$ cat src/rtl/timer_cnt_unit_pkg.sv
// timer_cnt_unit_pkg
//   Shared definitions for the 8-bit timer counting stage: clock-select
//   encodings, datapath widths and the counter extremes that the trigger
//   logic compares against to spot overflow and underflow.
package timer_cnt_unit_pkg;

  localparam int CNT_W = 8;
  localparam int DIV_W = 4;

  // cks encodings; the value is also the divider bit that drives clk_in.
  typedef enum logic [1:0] {
    CKS_DIV2  = 2'd0,
    CKS_DIV4  = 2'd1,
    CKS_DIV8  = 2'd2,
    CKS_DIV16 = 2'd3
  } cks_e;

  localparam logic [CNT_W-1:0] CNT_MAX = 8'hFF;
  localparam logic [CNT_W-1:0] CNT_MIN = 8'h00;

endpackage

$ cat src/rtl/timer_clk_div.sv
// timer_clk_div
//   Free-running 4-bit prescaler that produces the selected timer clock.
//   Ports:
//     pclk    in   system clock
//     presetn in   asynchronous active-low reset
//     en      in   timer enable; low clears the prescaler
//     cks     in   clock select (0..3 -> pclk/2 .. pclk/16)
//     clk_in  out  divided timer clock (mux of prescaler bits)
module timer_clk_div
  import timer_cnt_unit_pkg::*;
(
  input  logic       pclk,
  input  logic       presetn,
  input  logic       en,
  input  logic [1:0] cks,
  output logic       clk_in
);

  logic [DIV_W-1:0] div_cnt;

  // Clearing while disabled makes the first clk_in rise after enable land
  // exactly 2^cks cycles later, and forces clk_in low one edge after en
  // drops so no spurious edge reaches the trigger logic.
  always_ff @(posedge pclk or negedge presetn) begin
    if (!presetn) begin
      div_cnt <= '0;
    end else if (en) begin
      div_cnt <= div_cnt + DIV_W'(1);
    end else begin
      div_cnt <= '0;
    end
  end

  // Pure mux of flops: bit k toggles every 2^k cycles, period 2^(k+1).
  assign clk_in = div_cnt[cks];

endmodule

$ cat src/rtl/timer_cnt_unit.sv
// timer_cnt_unit
//   Counting stage of the 8-bit timer: prescaler plus 8-bit up/down counter
//   with a one-cycle-delayed copy used by the trigger logic for wrap detect.
//   Ports:
//     pclk         in   system clock
//     presetn      in   asynchronous active-low reset
//     cks          in   clock select for clk_in
//     en           in   timer enable
//     ud           in   count direction (0 up, 1 down)
//     load         in   load tdr into cnt and last_cnt
//     tdr          in   load value
//     count_enable in   one-pclk strobe from the trigger edge detector
//     clk_in       out  divided timer clock
//     cnt          out  counter value
//     last_cnt     out  counter value one pclk earlier (tdr on load)
module timer_cnt_unit
  import timer_cnt_unit_pkg::*;
(
  input  logic             pclk,
  input  logic             presetn,
  input  logic [1:0]       cks,
  input  logic             en,
  input  logic             ud,
  input  logic             load,
  input  logic [CNT_W-1:0] tdr,
  input  logic             count_enable,
  output logic             clk_in,
  output logic [CNT_W-1:0] cnt,
  output logic [CNT_W-1:0] last_cnt
);

  logic [CNT_W-1:0] cnt_next;

  timer_clk_div u_clk_div (
    .pclk    (pclk),
    .presetn (presetn),
    .en      (en),
    .cks     (cks),
    .clk_in  (clk_in)
  );

  // Modulo-256 step; ud is sampled only on the strobe itself.
  always_comb begin
    cnt_next = cnt;
    if (en && count_enable) begin
      cnt_next = ud ? (cnt - CNT_W'(1)) : (cnt + CNT_W'(1));
    end
  end

  // Load writes tdr into both registers so the pair can never read as
  // FF/00 or 00/FF across a load, i.e. a load cannot fake a wrap. Load also
  // overrides a coincident strobe, which is then lost.
  always_ff @(posedge pclk or negedge presetn) begin
    if (!presetn) begin
      cnt      <= CNT_MIN;
      last_cnt <= CNT_MIN;
    end else if (load) begin
      cnt      <= tdr;
      last_cnt <= tdr;
    end else begin
      cnt      <= cnt_next;
      last_cnt <= cnt;
    end
  end

endmodule

$ cat config.mk
export PLATFORM = ihp-sg13g2
export DESIGN_NAME = timer_cnt_unit
export DESIGN_NICKNAME = d
export VERILOG_FILES = /design/src/rtl/timer_cnt_unit_pkg.sv /design/src/rtl/timer_clk_div.sv /design/src/rtl/timer_cnt_unit.sv
export SDC_FILE = /design/constraint.sdc
export NUM_CORES = 1
export LEC_CHECK = 0
export CELL_PAD_IN_SITES_DETAIL_PLACEMENT = 0
export CELL_PAD_IN_SITES_GLOBAL_PLACEMENT = 1
export CORE_MARGIN = 17
export CORE_UTILIZATION = 47
export DETAILED_ROUTE_END_ITERATION = 16
export DONT_BUFFER_PORTS = 1
export GPL_TIMING_DRIVEN = 0
export PLACE_DENSITY = 0.88
export SLEW_MARGIN = 20
export SYNTH_ARGS = -nofsm -noshare
export SYNTH_HDL_FRONTEND = slang
export SYNTH_SLANG_ARGS = --single-unit
$ cat constraint.sdc
create_clock -name pclk -period 1.3 [get_ports pclk]
set_input_delay 0.13 -clock pclk [delete_from_list [all_inputs] [get_ports pclk]]
set_output_delay 0.13 -clock pclk [all_outputs]
set_load 0.1 [all_outputs]
==> metrics.md, run 1 <==
| Metric | Value |
|---|---|
| Status | `finished clean` |
| Final setup fails | `0` |
| Mean Syn Cell Area | `between 15 and 20 um2` |
| Slew margin rel. | `between 70% and 80%` |
| CP Capture Type | `flip-flop` |
| Final Hold Fails | `0` |
| Final setup TNS | `0 ns` |
| Vias in the first global route | `approximately 840` |
| First-pass GRT wire length | `approximately 5.6 mm` |
| Sw frac | `roughly 28%` |
| Clock buffer count from CTS | `5` |
| Dominant synthesized flop cell | `dfrbpq_1` |
| Int Power | `roughly 1.0 mW` |
| Number of DRC markers in iteration 0 | `approximately 50` |
| Syn nets | `130` |
| Commonest non-fill, non-tap cell in the layout | `dfrbpq_1` |
| Root Buffer | `buf_2` |
| Final slew viol count | `0` |
| Largest cells by area after synthesis | `dfrbpq_1 (51%), o21ai_1 (5.2%), nand2_1 (4.5%)` |
| DP Worst Slack | `0.0124 ns` |
| Dpl hpwl | `around 2.7 mm` |
| Fin crit period | `between 1 and 1.5 ns` |
| IO Count | `33` |
| Unique cell type count in the Yosys netlist | `24` |
| # rows | `16` |
| Post-route cell area | `roughly 2100 um2` |
| WL final | `~3.5 mm` |
| Max Fclk | `0.827 GHz` |
| Seq cells post-synth | `20` |
| Startpoint Class | `flip-flop` |
| Core area | `3830 um2` |
| Post-DP Area | `1950 um2` |
| Tcrit/Tclk final | `93.1%` |
| Register area share after synthesis | `51.0%` |
| Clock share of power | `about 15%` |
| Post-route ant nets | `0` |
| Largest net degree at the start of global routing | `21` |
| Die Span X | `97.9 um` |
| Fillers | `between 200 and 250` |
| Grt ovf | `0` |
| Tap cells | `0` |
| Yosys warns | `1` |
| Cells after Synth | `around 110` |
| I/O Buffers | `0` |
| Total global-route track usage | `under 10%` |
| Max_cap viols | `0` |
| Worst-path clk slew | `0.06 ns` |
| Die Footprint | `approximately 9600 um2` |
| Comb power frac | `8.7%` |
| Vias | `800` |
| Final Power | `roughly 1.5 mW` |
| VDD IR-drop max | `about 4.1 mV` |
| Worst-Skew Late Latency | `roughly 0.19 ns` |
| # DRC | `0` |
| Crit path required time | `~1.4 ns` |
| 1st-pass router iterations | `4` |
| Final setup margin | `0.0902 ns` |
| Reg power frac | `between 70% and 80%` |
| Wire length per cell | `27.6 um` |
| ANT cells | `0` |
| Pwr/cell area | `~700 nW/um2` |
| Clock buffer depth | `2` |
| Synthesis-to-finish area growth | `7.08%` |
| Antenna violations before repair | `0` |
| Critical path class | `flip-flop to flip-flop` |
| Crit-path max FO | `6` |
| Vias per cell | `between 6 and 7` |
| Hold Crit Class | `input pin to flip-flop` |
| Clock Sinks | `20` |
| Yosys top cell by area | `dfrbpq_1` |
| Nets | `about 140` |
| Synth top area share | `51.0%` |
| Netlist area before placement | `around 1900 um2` |
| Die height | `roughly 98 um` |
| Max-fanout violation count | `0` |
| Lkg Pwr | `about 120 nW` |
| Commonest cells after routing, fill and taps aside | `dfrbpq_1 (15), nand2_1 (12), o21ai_1 (11)` |
| Routability cong. | `~0.48` |
| H-tree Lvls | `2` |
| Net Sw Power | `between 0.4 and 0.5 mW` |
| Unrepaired setup endpoints after global routing | `no` |
| CP arrival | `between 1 and 1.5 ns` |
| CTS tree | `built` |
| Worst-margin pin slew | `0.507 ns` |
| Final Util | `between 50% and 60%` |
| Initial Utilization | `about 50%` |
| Clk_skew | `between 0.01 and 0.015 ns` |
| Fraction of layout cells with a size suffix above 1 | `10.9%` |
stage by stage:
step / hold WS [ns] / cells
after detailed placement: 0.221 / 118
final: 0.0244 / 128
after floorplan: 0.217 / 114
after global placement: 0.219 / 114
after CTS: 0.0142 / 125
after global routing: 0.00585 / 128
final cells by class:
cell class / instances / area [um2] / area share (%)
timing repair buffer: 7 / 67.1 / 3.26
buffer: 4 / 30.8 / 1.50
sequential: 20 / 989 / 48.1
clock buffer: 7 / 59.9 / 2.91
multi-input combinational: 84 / 878 / 42.7
inverter: 6 / 32.7 / 1.59
power by group through the flow:
stage	clock [mW]	sequential [mW]	combinational, mW
floorplan	0	1.11	0.103
global placement	0	1.13	0.115
detailed placement	0	1.13	0.122
CTS	0.223	1.12	0.122
global route	0.249	1.12	0.141
finish	0.215	1.12	0.126
worst max-delay path, cell delays in order, from the launching register on:
cell      delay [ns]
dfrbpq_1        0.52
inv_1           0.18
nor4_2          0.20
or4_1           0.12
nand3_1         0.07
synth_stat cells, types with 2 or more instances:
cell type and number:
a21oi_1 2, nand2b_1 3, o21ai_1 11, xnor2_1 4
buf_1 3, nor2b_1 5, dfrbpq_1 20, and2_1 5
or4_1 5, nand3b_1 2, nor4_1 4, or2_1 3
inv_1 6, a21o_1 4, nand3_1 9, nor4_2 2
a22oi_1 3, nor3_1 2, nor2_1 5, nand2_1 12
final timing paths:
kind	startpoint	end	slack (ns)	cells after the start
min	en	u_clk_div.div_cnt[0]$_DFF_PN0_	0.02	1
min in group asynchronous	presetn	cnt[6]$_DFFE_PN0P_	0.03	0
max in group asynchronous	presetn	last_cnt[1]$_DFF_PN0_	1.23	0
min reg2reg	u_clk_div.div_cnt[0]$_DFF_PN0_	u_clk_div.div_cnt[0]$_DFF_PN0_	0.31	1
max reg2reg	cnt[5]$_DFFE_PN0P_	cnt[6]$_DFFE_PN0P_	0.09	4
max	cnt[5]$_DFFE_PN0P_	cnt[6]$_DFFE_PN0P_	0.09	4
cell families (layout without fill, tap and decap cells):
logic type             Yosys count  count (layout)  share of synthesized area [%]
AND/OR/NAND/NOR                 58              58                           29.5
AO/OA/AOI/OAI                   20              20                           10.5
flip-flops                      20              20                           51.0
buffers and inverters           10              24                           3.31
XOR/XNOR                         5               5                           3.78
multiplexers                     1               1                           1.98
flip-flops by register name (all words and copies together) (netlist names):
name / cells
cnt: 8
u_clk_div.div_cnt: 4
last_cnt: 8
metal layers:
layer	vias to the layer above	global-route usage, %	wire length, um
Metal1	443	-	-
Metal2	351	13.5	1820
Metal3	6	9.33	1690
Metal4	0	0	28
Metal5	-	0	0
what timing repair did:
item / 4_1_cts / 5_1_grt
endpoints found under the hold margin: 0 / 1
resized for setup: 1 / 2
hold buffers: 0 / 1
setup buffers: 0 / 2
setup endpoints to repair: 1 / 3
Power figures use the tool's default switching activity.
==> inputs of run 2 (changes only) <==
SYNTH_HIERARCHICAL = 1   (was default)
==> run 2 against run 1 <==
Combinational power grew 5%. Worst hold slack gained 0.0050 ns. First-iteration DRC count shrank 9.8%. Count of clock-buffer cells in the layout shrank 2. Clock skew shrank 0.0054 ns. Register-to-register slack lost 0.02 ns. Power shrank 0.55%. Global-route usage shrank 0.067 points. Via count grew 0.25%. Sequential power is essentially flat. Final cell count shrank 7.0%. Critical endpoint is now cnt[5]$_DFFE_PN0P_.
==> metrics.md, run 2 <==
| Metric | Value |
|---|---|
| Dominant synthesized flop cell | `dfrbpq_1 (unchanged)` |
| Hold Crit Class | `input pin to asynchronous set/reset pin (was input pin to flip-flop)` |
| Antenna violations before repair | `0 (unchanged)` |
| Worst-margin pin slew | `0.522 ns (was 0.507 ns)` |
| First-pass GRT wire length | `5.39 mm (was 5.64 mm)` |
| Largest cells by area after synthesis | `dfrbpq_1 (51%), a21o_1 (4.0%), nand3_1 (3.8%) (was dfrbpq_1 (51%), o21ai_1 (5.2%), nand2_1 (4.5%))` |
| Total global-route track usage | `5.52% (was 5.59%)` |
| Tcrit/Tclk final | `94.5% (was 93.1%)` |
| Unrepaired setup endpoints after global routing | `no (unchanged)` |
| Clock buffer depth | `2 (unchanged)` |
| Register area share after synthesis | `51.2% (was 51.0%)` |
| Synth top area share | `51.2% (was 51.0%)` |
| Commonest cells after routing, fill and taps aside | `dfrbpq_1 (16), nand2_1 (9), o21ai_1 (8), nand3_1 (8) (was dfrbpq_1 (15), nand2_1 (12), o21ai_1 (11))` |
| Clock buffer count from CTS | `5 (unchanged)` |
| Final Util | `52.7% (was 53.7%)` |
| R2R cell count | `4 (unchanged)` |
| CP Capture Type | `flip-flop (unchanged)` |
| Inst Count DP | `112 (was 118)` |
| # DRC | `0 (unchanged)` |
| Fraction of layout cells with a size suffix above 1 | `12.6% (was 10.9%)` |
| Final setup fails | `0 (unchanged)` |
| Fillers | `207 (was 215)` |
| VDD IR-drop max | `4.03 mV (was 4.15 mV)` |
| Final Hold Fails | `0 (unchanged)` |
| Vias per cell | `6.74 (was 6.25)` |
| Status | `finished clean (unchanged)` |
| Top Metal Used | `Metal4 (unchanged)` |
| Setup bufs post-CTS | `0 (unchanged)` |
| Dpl hpwl | `2.63 mm (was 2.73 mm)` |
| Leading cell type by number of instances after synthesis | `dfrbpq_1 (unchanged)` |
| Max Fclk | `0.814 GHz (was 0.827 GHz)` |
| Worst-path clk slew | `0.06 ns (about the same)` |
| Largest net degree at the start of global routing | `21 (unchanged)` |
| R2r endpoint | `cnt[5]$_DFFE_PN0P_ (was cnt[6]$_DFFE_PN0P_)` |
| Netlist area before placement | `1910 um2 (was 1920 um2)` |
| Wire length per cell | `29.5 um (was 27.6 um)` |
| Tap cells | `0 (unchanged)` |
| Synthesis-to-finish area growth | `5.60% (was 7.08%)` |
| Startpoint Class | `flip-flop (unchanged)` |
| Die height | `97.8 um (was 97.9 um)` |
| Routed length on Metal4 | `102 um (was 28 um)` |
| Wire length on Metal2 | `1.85 mm (was 1.82 mm)` |
| Post-DP Area | `1930 um2 (was 1950 um2)` |
| Top flop regs | `cnt (8), last_cnt (8), u_clk_div/div_cnt (4) (was cnt (8), last_cnt (8), u_clk_div.div_cnt (4))` |
| Max-fanout violation count | `0 (unchanged)` |
| 1st-pass router iterations | `4 (unchanged)` |
| Yosys warns | `4 (was 1)` |
| Root Buffer | `buf_2 (unchanged)` |
| Synth top cells by count | `dfrbpq_1 (20), nand2_1 (9), nand3_1 (8), o21ai_1 (8), and2_1 (7) (was dfrbpq_1 (20), nand2_1 (12), o21ai_1 (11))` |
| Clk_skew | `0.00546 ns (was 0.0109 ns)` |
| I/O Buffers | `0 (unchanged)` |
| Initial Utilization | `49.9% (was 50.1%)` |
| Post-route ant nets | `0 (unchanged)` |
| Core area | `3830 um2 (unchanged)` |
| Grt ovf | `0 (unchanged)` |
| WL final | `3.51 mm (was 3.54 mm)` |
| Max_cap viols | `0 (unchanged)` |
| CP arrival | `1.30 ns (was 1.28 ns)` |
| Critical path class | `flip-flop to flip-flop (unchanged)` |
| Syn nets | `125 (was 130)` |
| Pwr/cell area | `717 nW/um2 (was 708 nW/um2)` |
| Slew margin rel. | `79.2% (was 79.8%)` |
| ANT cells | `0 (unchanged)` |
| Die Footprint | `9560 um2 (was 9590 um2)` |
| Final slew viol count | `0 (unchanged)` |
| Mean Syn Cell Area | `17.5 um2 (was 16.9 um2)` |
| Worst R2R Setup Slack | `0.07 ns (was 0.09 ns)` |
| Die Span X | `97.8 um (was 97.9 um)` |
| Lkg Pwr | `124 nW (was 120 nW)` |
| Final std cells w/o fill | `119 (was 128)` |
| Worst-Skew Late Latency | `0.19 ns (about the same)` |
| CTS tree | `built (unchanged)` |
| Clock Sinks | `20 (unchanged)` |
| Fin crit period | `1.23 ns (was 1.21 ns)` |
| Nets | `137 (was 144)` |
| Seq cells post-synth | `20 (unchanged)` |
| Routability cong. | `0.476 (about the same)` |
| Number of DRC markers in iteration 0 | `46 (was 51)` |
| Vias | `802 (was 800)` |
| Vias in the first global route | `804 (was 843)` |
| Post-route cell area | `2020 um2 (was 2060 um2)` |
| Unique cell type count in the Yosys netlist | `27 (was 24)` |
| Cells after Synth | `109 (was 114)` |
| Crit-path max FO | `6 (unchanged)` |
| WL Metal3 | `1.56 mm (was 1.69 mm)` |
| Final hold slack | `0.0294 ns (was 0.0244 ns)` |
| Commonest non-fill, non-tap cell in the layout | `dfrbpq_1 (unchanged)` |
| Crit path required time | `1.38 ns (was 1.37 ns)` |
| IO Count | `33 (unchanged)` |
| FF-to-FF Start | `cnt[4]$_DFFE_PN0P_ (was cnt[5]$_DFFE_PN0P_)` |
| H-tree Lvls | `2 (unchanged)` |
| # rows | `16 (unchanged)` |
| Yosys top cell by area | `dfrbpq_1 (unchanged)` |
==> run 2: changes by cell type in the layout (fill, tap and decap cells not counted), sizes merged, moves of 3 or more <==
cell   before  now
o21ai      11    8
buf        17   11
nand4       0    6
nor2        5    2
nor4        6    1
==> run 2: layout make-up <==
class | instances | area [um2] | share of cell area [%]
Buffer | 3 | 25.4 | 1.26
Clock buffer | 5 | 45.4 | 2.25
Inverter | 5 | 27.2 | 1.35
Multi-Input combinational cell | 81 | 880 | 43.6
Sequential cell | 20 | 987 | 48.9
Timing Repair Buffer | 5 | 54.4 | 2.70
==> run 2: how the worst max path moves through the flow <==
stage                       start                  to  slack (ns)  cells past startpoint
2_1_floorplan  cnt[1]$_DFFE_PN0P_  cnt[4]$_DFFE_PN0P_        0.11                      4
3_5_place_dp   cnt[1]$_DFFE_PN0P_  cnt[4]$_DFFE_PN0P_      -0.007                      4
4_1_cts        cnt[2]$_DFFE_PN0P_  cnt[4]$_DFFE_PN0P_       0.006                      4
6_report       cnt[4]$_DFFE_PN0P_  cnt[5]$_DFFE_PN0P_        0.07                      4
3_3_place_gp   cnt[1]$_DFFE_PN0P_  cnt[4]$_DFFE_PN0P_        0.02                      4
5_1_grt        cnt[4]$_DFFE_PN0P_  cnt[5]$_DFFE_PN0P_        0.01                      4
==> run 2: timing repair <==
| action | CTS | global route |
|---|---|---|
| setup endpoints to repair | 1 | 4 |
| hold buffers | 0 | 2 |
| resized for setup | 2 | 2 |
| hold endpoints to repair | 0 | 3 |
==> run 2: cells by family (layout without fill, tap and decap cells) <==
family | count (synthesis) | after routing | synth area share, %
mux | 2 | 2 | 2.94
buf+inv | 8 | 18 | 2.75
flops | 20 | 20 | 51.2
simple gates | 54 | 54 | 28.1
compound gates | 19 | 19 | 10.4
xor+xnor | 6 | 6 | 4.55
==> run 2: report_power, final <==
group	total [mW]	internal [mW]	switching, mW
clock	0.201	0.0764	0.125
combinational	0.132	0.0661	0.0661
sequential	1.11	0.894	0.221
total	1.45	1.04	0.412
==> run 2: critical path: stages (launching register included) <==
cell and delay, ns:
dfrbpq_1 0.52, and2_1 0.22, nand4_1 0.18, a21o_1 0.16
nand3_1 0.04
==> run 2: metal layers <==
metal   up-vias  GRT usage, %
Metal1      424             -
Metal2      360          13.8
Metal3       18          8.51
Metal4        0         0.522
Metal5        -             0
==> run 2: stage by stage <==
stage | TNS [ns] | power, mW | setup slack, ns
after floorplan | 0 | 1.22 | 0.114
after global placement | 0 | 1.24 | 0.0224
after detailed placement | -0.00709 | 1.25 | -0.00709
after CTS | 0 | 1.45 | 0.00565
after global routing | 0 | 1.50 | 0.0106
final | 0 | 1.45 | 0.0719
==> inputs of run 3 (changes only) <==
CORE_AREA = 17 17 80 83   (was default)
CORE_MARGIN = default   (was 17)
CORE_UTILIZATION = default   (was 47)
DIE_AREA = 0 0 97 100   (was default)
PLACE_DENSITY = 0.9   (was 0.88)
clock period = 1.5 ns   (was 1.3 ns; I/O delays follow)
==> run 3 against run 2 <==
Final cell count is 1.7% lower. Clock power fell by 16%. Critical endpoint is now cnt[4]$_DFFE_PN0P_. Count of clock-buffer cells in the layout stayed put. Flip-flop and latch count unchanged. Non-clock buffer count down 2. Critical path depth unchanged. Sequential share of layout area increased by 0.62 points.
==> metrics.md, run 3 (same netlist as run 2, synthesis figures left out) <==
| Metric | Value |
|---|---|
| Largest net degree at the start of global routing | `21 (unchanged)` |
| Comb power frac | `8.9% (was 9.1%)` |
| Vias | `800 (was 802)` |
| Clock share of power | `13.6% (was 13.9%)` |
| Vias in the first global route | `835 (was 804)` |
| # DRC | `0 (unchanged)` |
| Reg power frac | `77.5% (was 77.0%)` |
| VDD IR-drop max | `8.36 mV (was 4.03 mV)` |
| # rows | `16 (unchanged)` |
| Status | `finished clean (unchanged)` |
| Net Sw Power | `0.350 mW (was 0.412 mW)` |
| Post-route ant nets | `0 (unchanged)` |
| Final setup TNS | `0 ns (unchanged)` |
| Post-DP Area | `1930 um2 (unchanged)` |
| Worst-margin pin slew | `0.541 ns (was 0.522 ns)` |
| Top flop regs | `cnt (8), last_cnt (8), u_clk_div/div_cnt (4) (unchanged)` |
| Commonest cells after routing, fill and taps aside | `dfrbpq_1 (20), nand2_1 (9), o21ai_1 (8), nand3_1 (8) (was dfrbpq_1 (16), nand2_1 (9), o21ai_1 (8), nand3_1 (8))` |
| ANT cells | `0 (unchanged)` |
| Final slew viol count | `0 (unchanged)` |
| First-pass GRT wire length | `5.46 mm (was 5.39 mm)` |
| Post-route cell area | `1980 um2 (was 2020 um2)` |
| Crit path required time | `1.57 ns (was 1.38 ns)` |
| Core area | `3770 um2 (was 3830 um2)` |
| CP max stage cell | `dfrbpq_1 (unchanged)` |
| Hold Crit Class | `input pin to flip-flop (was input pin to asynchronous set/reset pin)` |
| WL final | `3.44 mm (was 3.51 mm)` |
| 1st-pass router iterations | `4 (unchanged)` |
| Routability cong. | `0.479 (was 0.476)` |
| Cts hold-fix bufs | `0 (unchanged)` |
| Worst-Skew Late Latency | `0.19 ns (about the same)` |
| Startpoint Class | `flip-flop (unchanged)` |
| Max_cap viols | `0 (unchanged)` |
| Peak per-stage delay on the critical path | `0.53 ns (was 0.52 ns)` |
| Tcrit/Tclk final | `87.3% (was 94.5%)` |
| Worst Hold End | `u_clk_div/div_cnt[3]$_DFF_PN0_` |
| Total global-route track usage | `5.42% (was 5.52%)` |
| Slew margin rel. | `78.4% (was 79.2%)` |
| Sw frac | `28.1% (was 28.4%)` |
| R2R cell count | `4 (unchanged)` |
| Fraction of layout cells with a size suffix above 1 | `9.40% (was 12.6%)` |
| Crit path buf inv count | `0 (unchanged)` |
| CTS tree | `built (unchanged)` |
| Number of DRC markers in iteration 0 | `30 (was 46)` |
| Worst R2R Setup Slack | `0.19 ns (was 0.07 ns)` |
| Critical path class | `flip-flop to flip-flop (unchanged)` |
| Initial Utilization | `50.7% (was 49.9%)` |
| CP top delay family | `flip-flops (unchanged)` |
| H-tree Lvls | `2 (unchanged)` |
| CP Capture Type | `flip-flop (unchanged)` |
| Worst-path clk slew | `0.05 ns (was 0.06 ns)` |
| IO Count | `33 (unchanged)` |
| Final Hold Fails | `0 (unchanged)` |
| Min-delay src | `en` |
| Clk_skew | `0.00203 ns (was 0.00546 ns)` |
| Crit-path max FO | `7 (was 6)` |
| Antenna violations before repair | `0 (unchanged)` |
| Unrepaired setup endpoints after global routing | `no (unchanged)` |
| I/O Buffers | `0 (unchanged)` |
| Fin crit period | `1.31 ns (was 1.23 ns)` |
| Max-fanout violation count | `0 (unchanged)` |
| Setup bufs post-CTS | `0 (unchanged)` |
| Vias per cell | `6.84 (was 6.74)` |
| Dpl hpwl | `2.67 mm (was 2.63 mm)` |
| R2r endpoint | `cnt[4]$_DFFE_PN0P_ (was cnt[5]$_DFFE_PN0P_)` |
| Int Power | `0.893 mW (was 1.04 mW)` |
| Nets | `135 (was 137)` |
| Final Util | `52.5% (was 52.7%)` |
| Die height | `100 um (was 97.8 um)` |
| Final setup fails | `0 (unchanged)` |
| Clock buffer count from CTS | `5 (unchanged)` |
| Pwr/cell area | `628 nW/um2 (was 717 nW/um2)` |
| Die Footprint | `9700 um2 (was 9560 um2)` |
| Clock buffer depth | `2 (unchanged)` |
| CP arrival | `1.38 ns (was 1.30 ns)` |
| Die Span X | `97 um (was 97.8 um)` |
| FF-to-FF Start | `cnt[1]$_DFFE_PN0P_ (was cnt[4]$_DFFE_PN0P_)` |
| Tap cells | `0 (unchanged)` |
| Lkg Pwr | `119 nW (was 124 nW)` |
| Clock Sinks | `20 (unchanged)` |
| Grt ovf | `0 (unchanged)` |
| Synthesis-to-finish area growth | `3.51% (was 5.60%)` |
| Final hold slack | `0.0375 ns (was 0.0294 ns)` |
| Hold path cells | `1` |
| Wire length per cell | `29.4 um (was 29.5 um)` |
| Max Fclk | `0.764 GHz (was 0.814 GHz)` |
| Crit-path cells | `nor2b_2 > nand4_1 > a21o_1 > nand3_1 (was and2_1 > nand4_1 > a21o_1 > nand3_1)` |
| Commonest non-fill, non-tap cell in the layout | `dfrbpq_1 (unchanged)` |
| Cts repair resizes | `0 (was 2)` |
| Root Buffer | `buf_2 (unchanged)` |
run 3: cell types whose count changed in the layout (fill, tap and decap cells not counted):
cell | previous run | this run
dlygate4sd3_1 | 2 | 0
dfrbpq_1 | 16 | 20
dfrbpq_2 | 4 | 0
run 3: cell type report:
type | count | area (um2)
Buffer | 3 | 25.4
Clock buffer | 5 | 45.4
Fill cell | 221 | 1790
Inverter | 5 | 27.2
Multi-Input combinational cell | 81 | 880
Sequential cell | 20 | 980
Timing Repair Buffer | 3 | 21.8
run 3: per-layer routing:
layer	GRT usage [%]	vias to the layer above	wire length (um)	part of all wire, %
Metal5	0	-	0	0
Metal4	0	0	120	3.5
Metal3	8.70	16	1540	45
Metal2	13.7	365	1780	52
Metal1	-	419	-	-
run 3: worst register-to-register path: cells and delay by family (launching register included):
family           cells  stage delay, ns
AO/OA/AOI/OAI        1            0.17
flip-flops           1            0.53
AND/OR/NAND/NOR      3            0.49
run 3: how the worst max path moves through the flow:
stage	to	slack, ns	from	depth (start not counted)
after floorplan	cnt[4]$_DFFE_PN0P_	0.31	cnt[1]$_DFFE_PN0P_	4
after global placement	cnt[4]$_DFFE_PN0P_	0.23	cnt[1]$_DFFE_PN0P_	4
after detailed placement	cnt[4]$_DFFE_PN0P_	0.21	cnt[1]$_DFFE_PN0P_	4
after CTS	cnt[4]$_DFFE_PN0P_	0.19	cnt[1]$_DFFE_PN0P_	4
after global routing	cnt[6]$_DFFE_PN0P_	0.10	cnt[1]$_DFFE_PN0P_	4
final	cnt[4]$_DFFE_PN0P_	0.19	cnt[1]$_DFFE_PN0P_	4
run 3: power by group through the flow:
| stage | sequential, mW | combinational, mW | clock [mW] |
|---|---|---|---|
| floorplan | 0.960 | 0.0938 | 0 |
| global placement | 0.973 | 0.105 | 0 |
| detailed placement | 0.975 | 0.111 | 0 |
| CTS | 0.965 | 0.111 | 0.174 |
| finish | 0.963 | 0.111 | 0.169 |
| global route | 0.968 | 0.123 | 0.197 |
run 3: per-stage QoR:
step	total power [mW]	instances	setup slack (ns)
floorplan	1.05	109	0.314
global placement	1.08	109	0.227
detailed placement	1.09	112	0.212
CTS	1.25	117	0.191
global route	1.29	117	0.102
finish	1.24	117	0.191
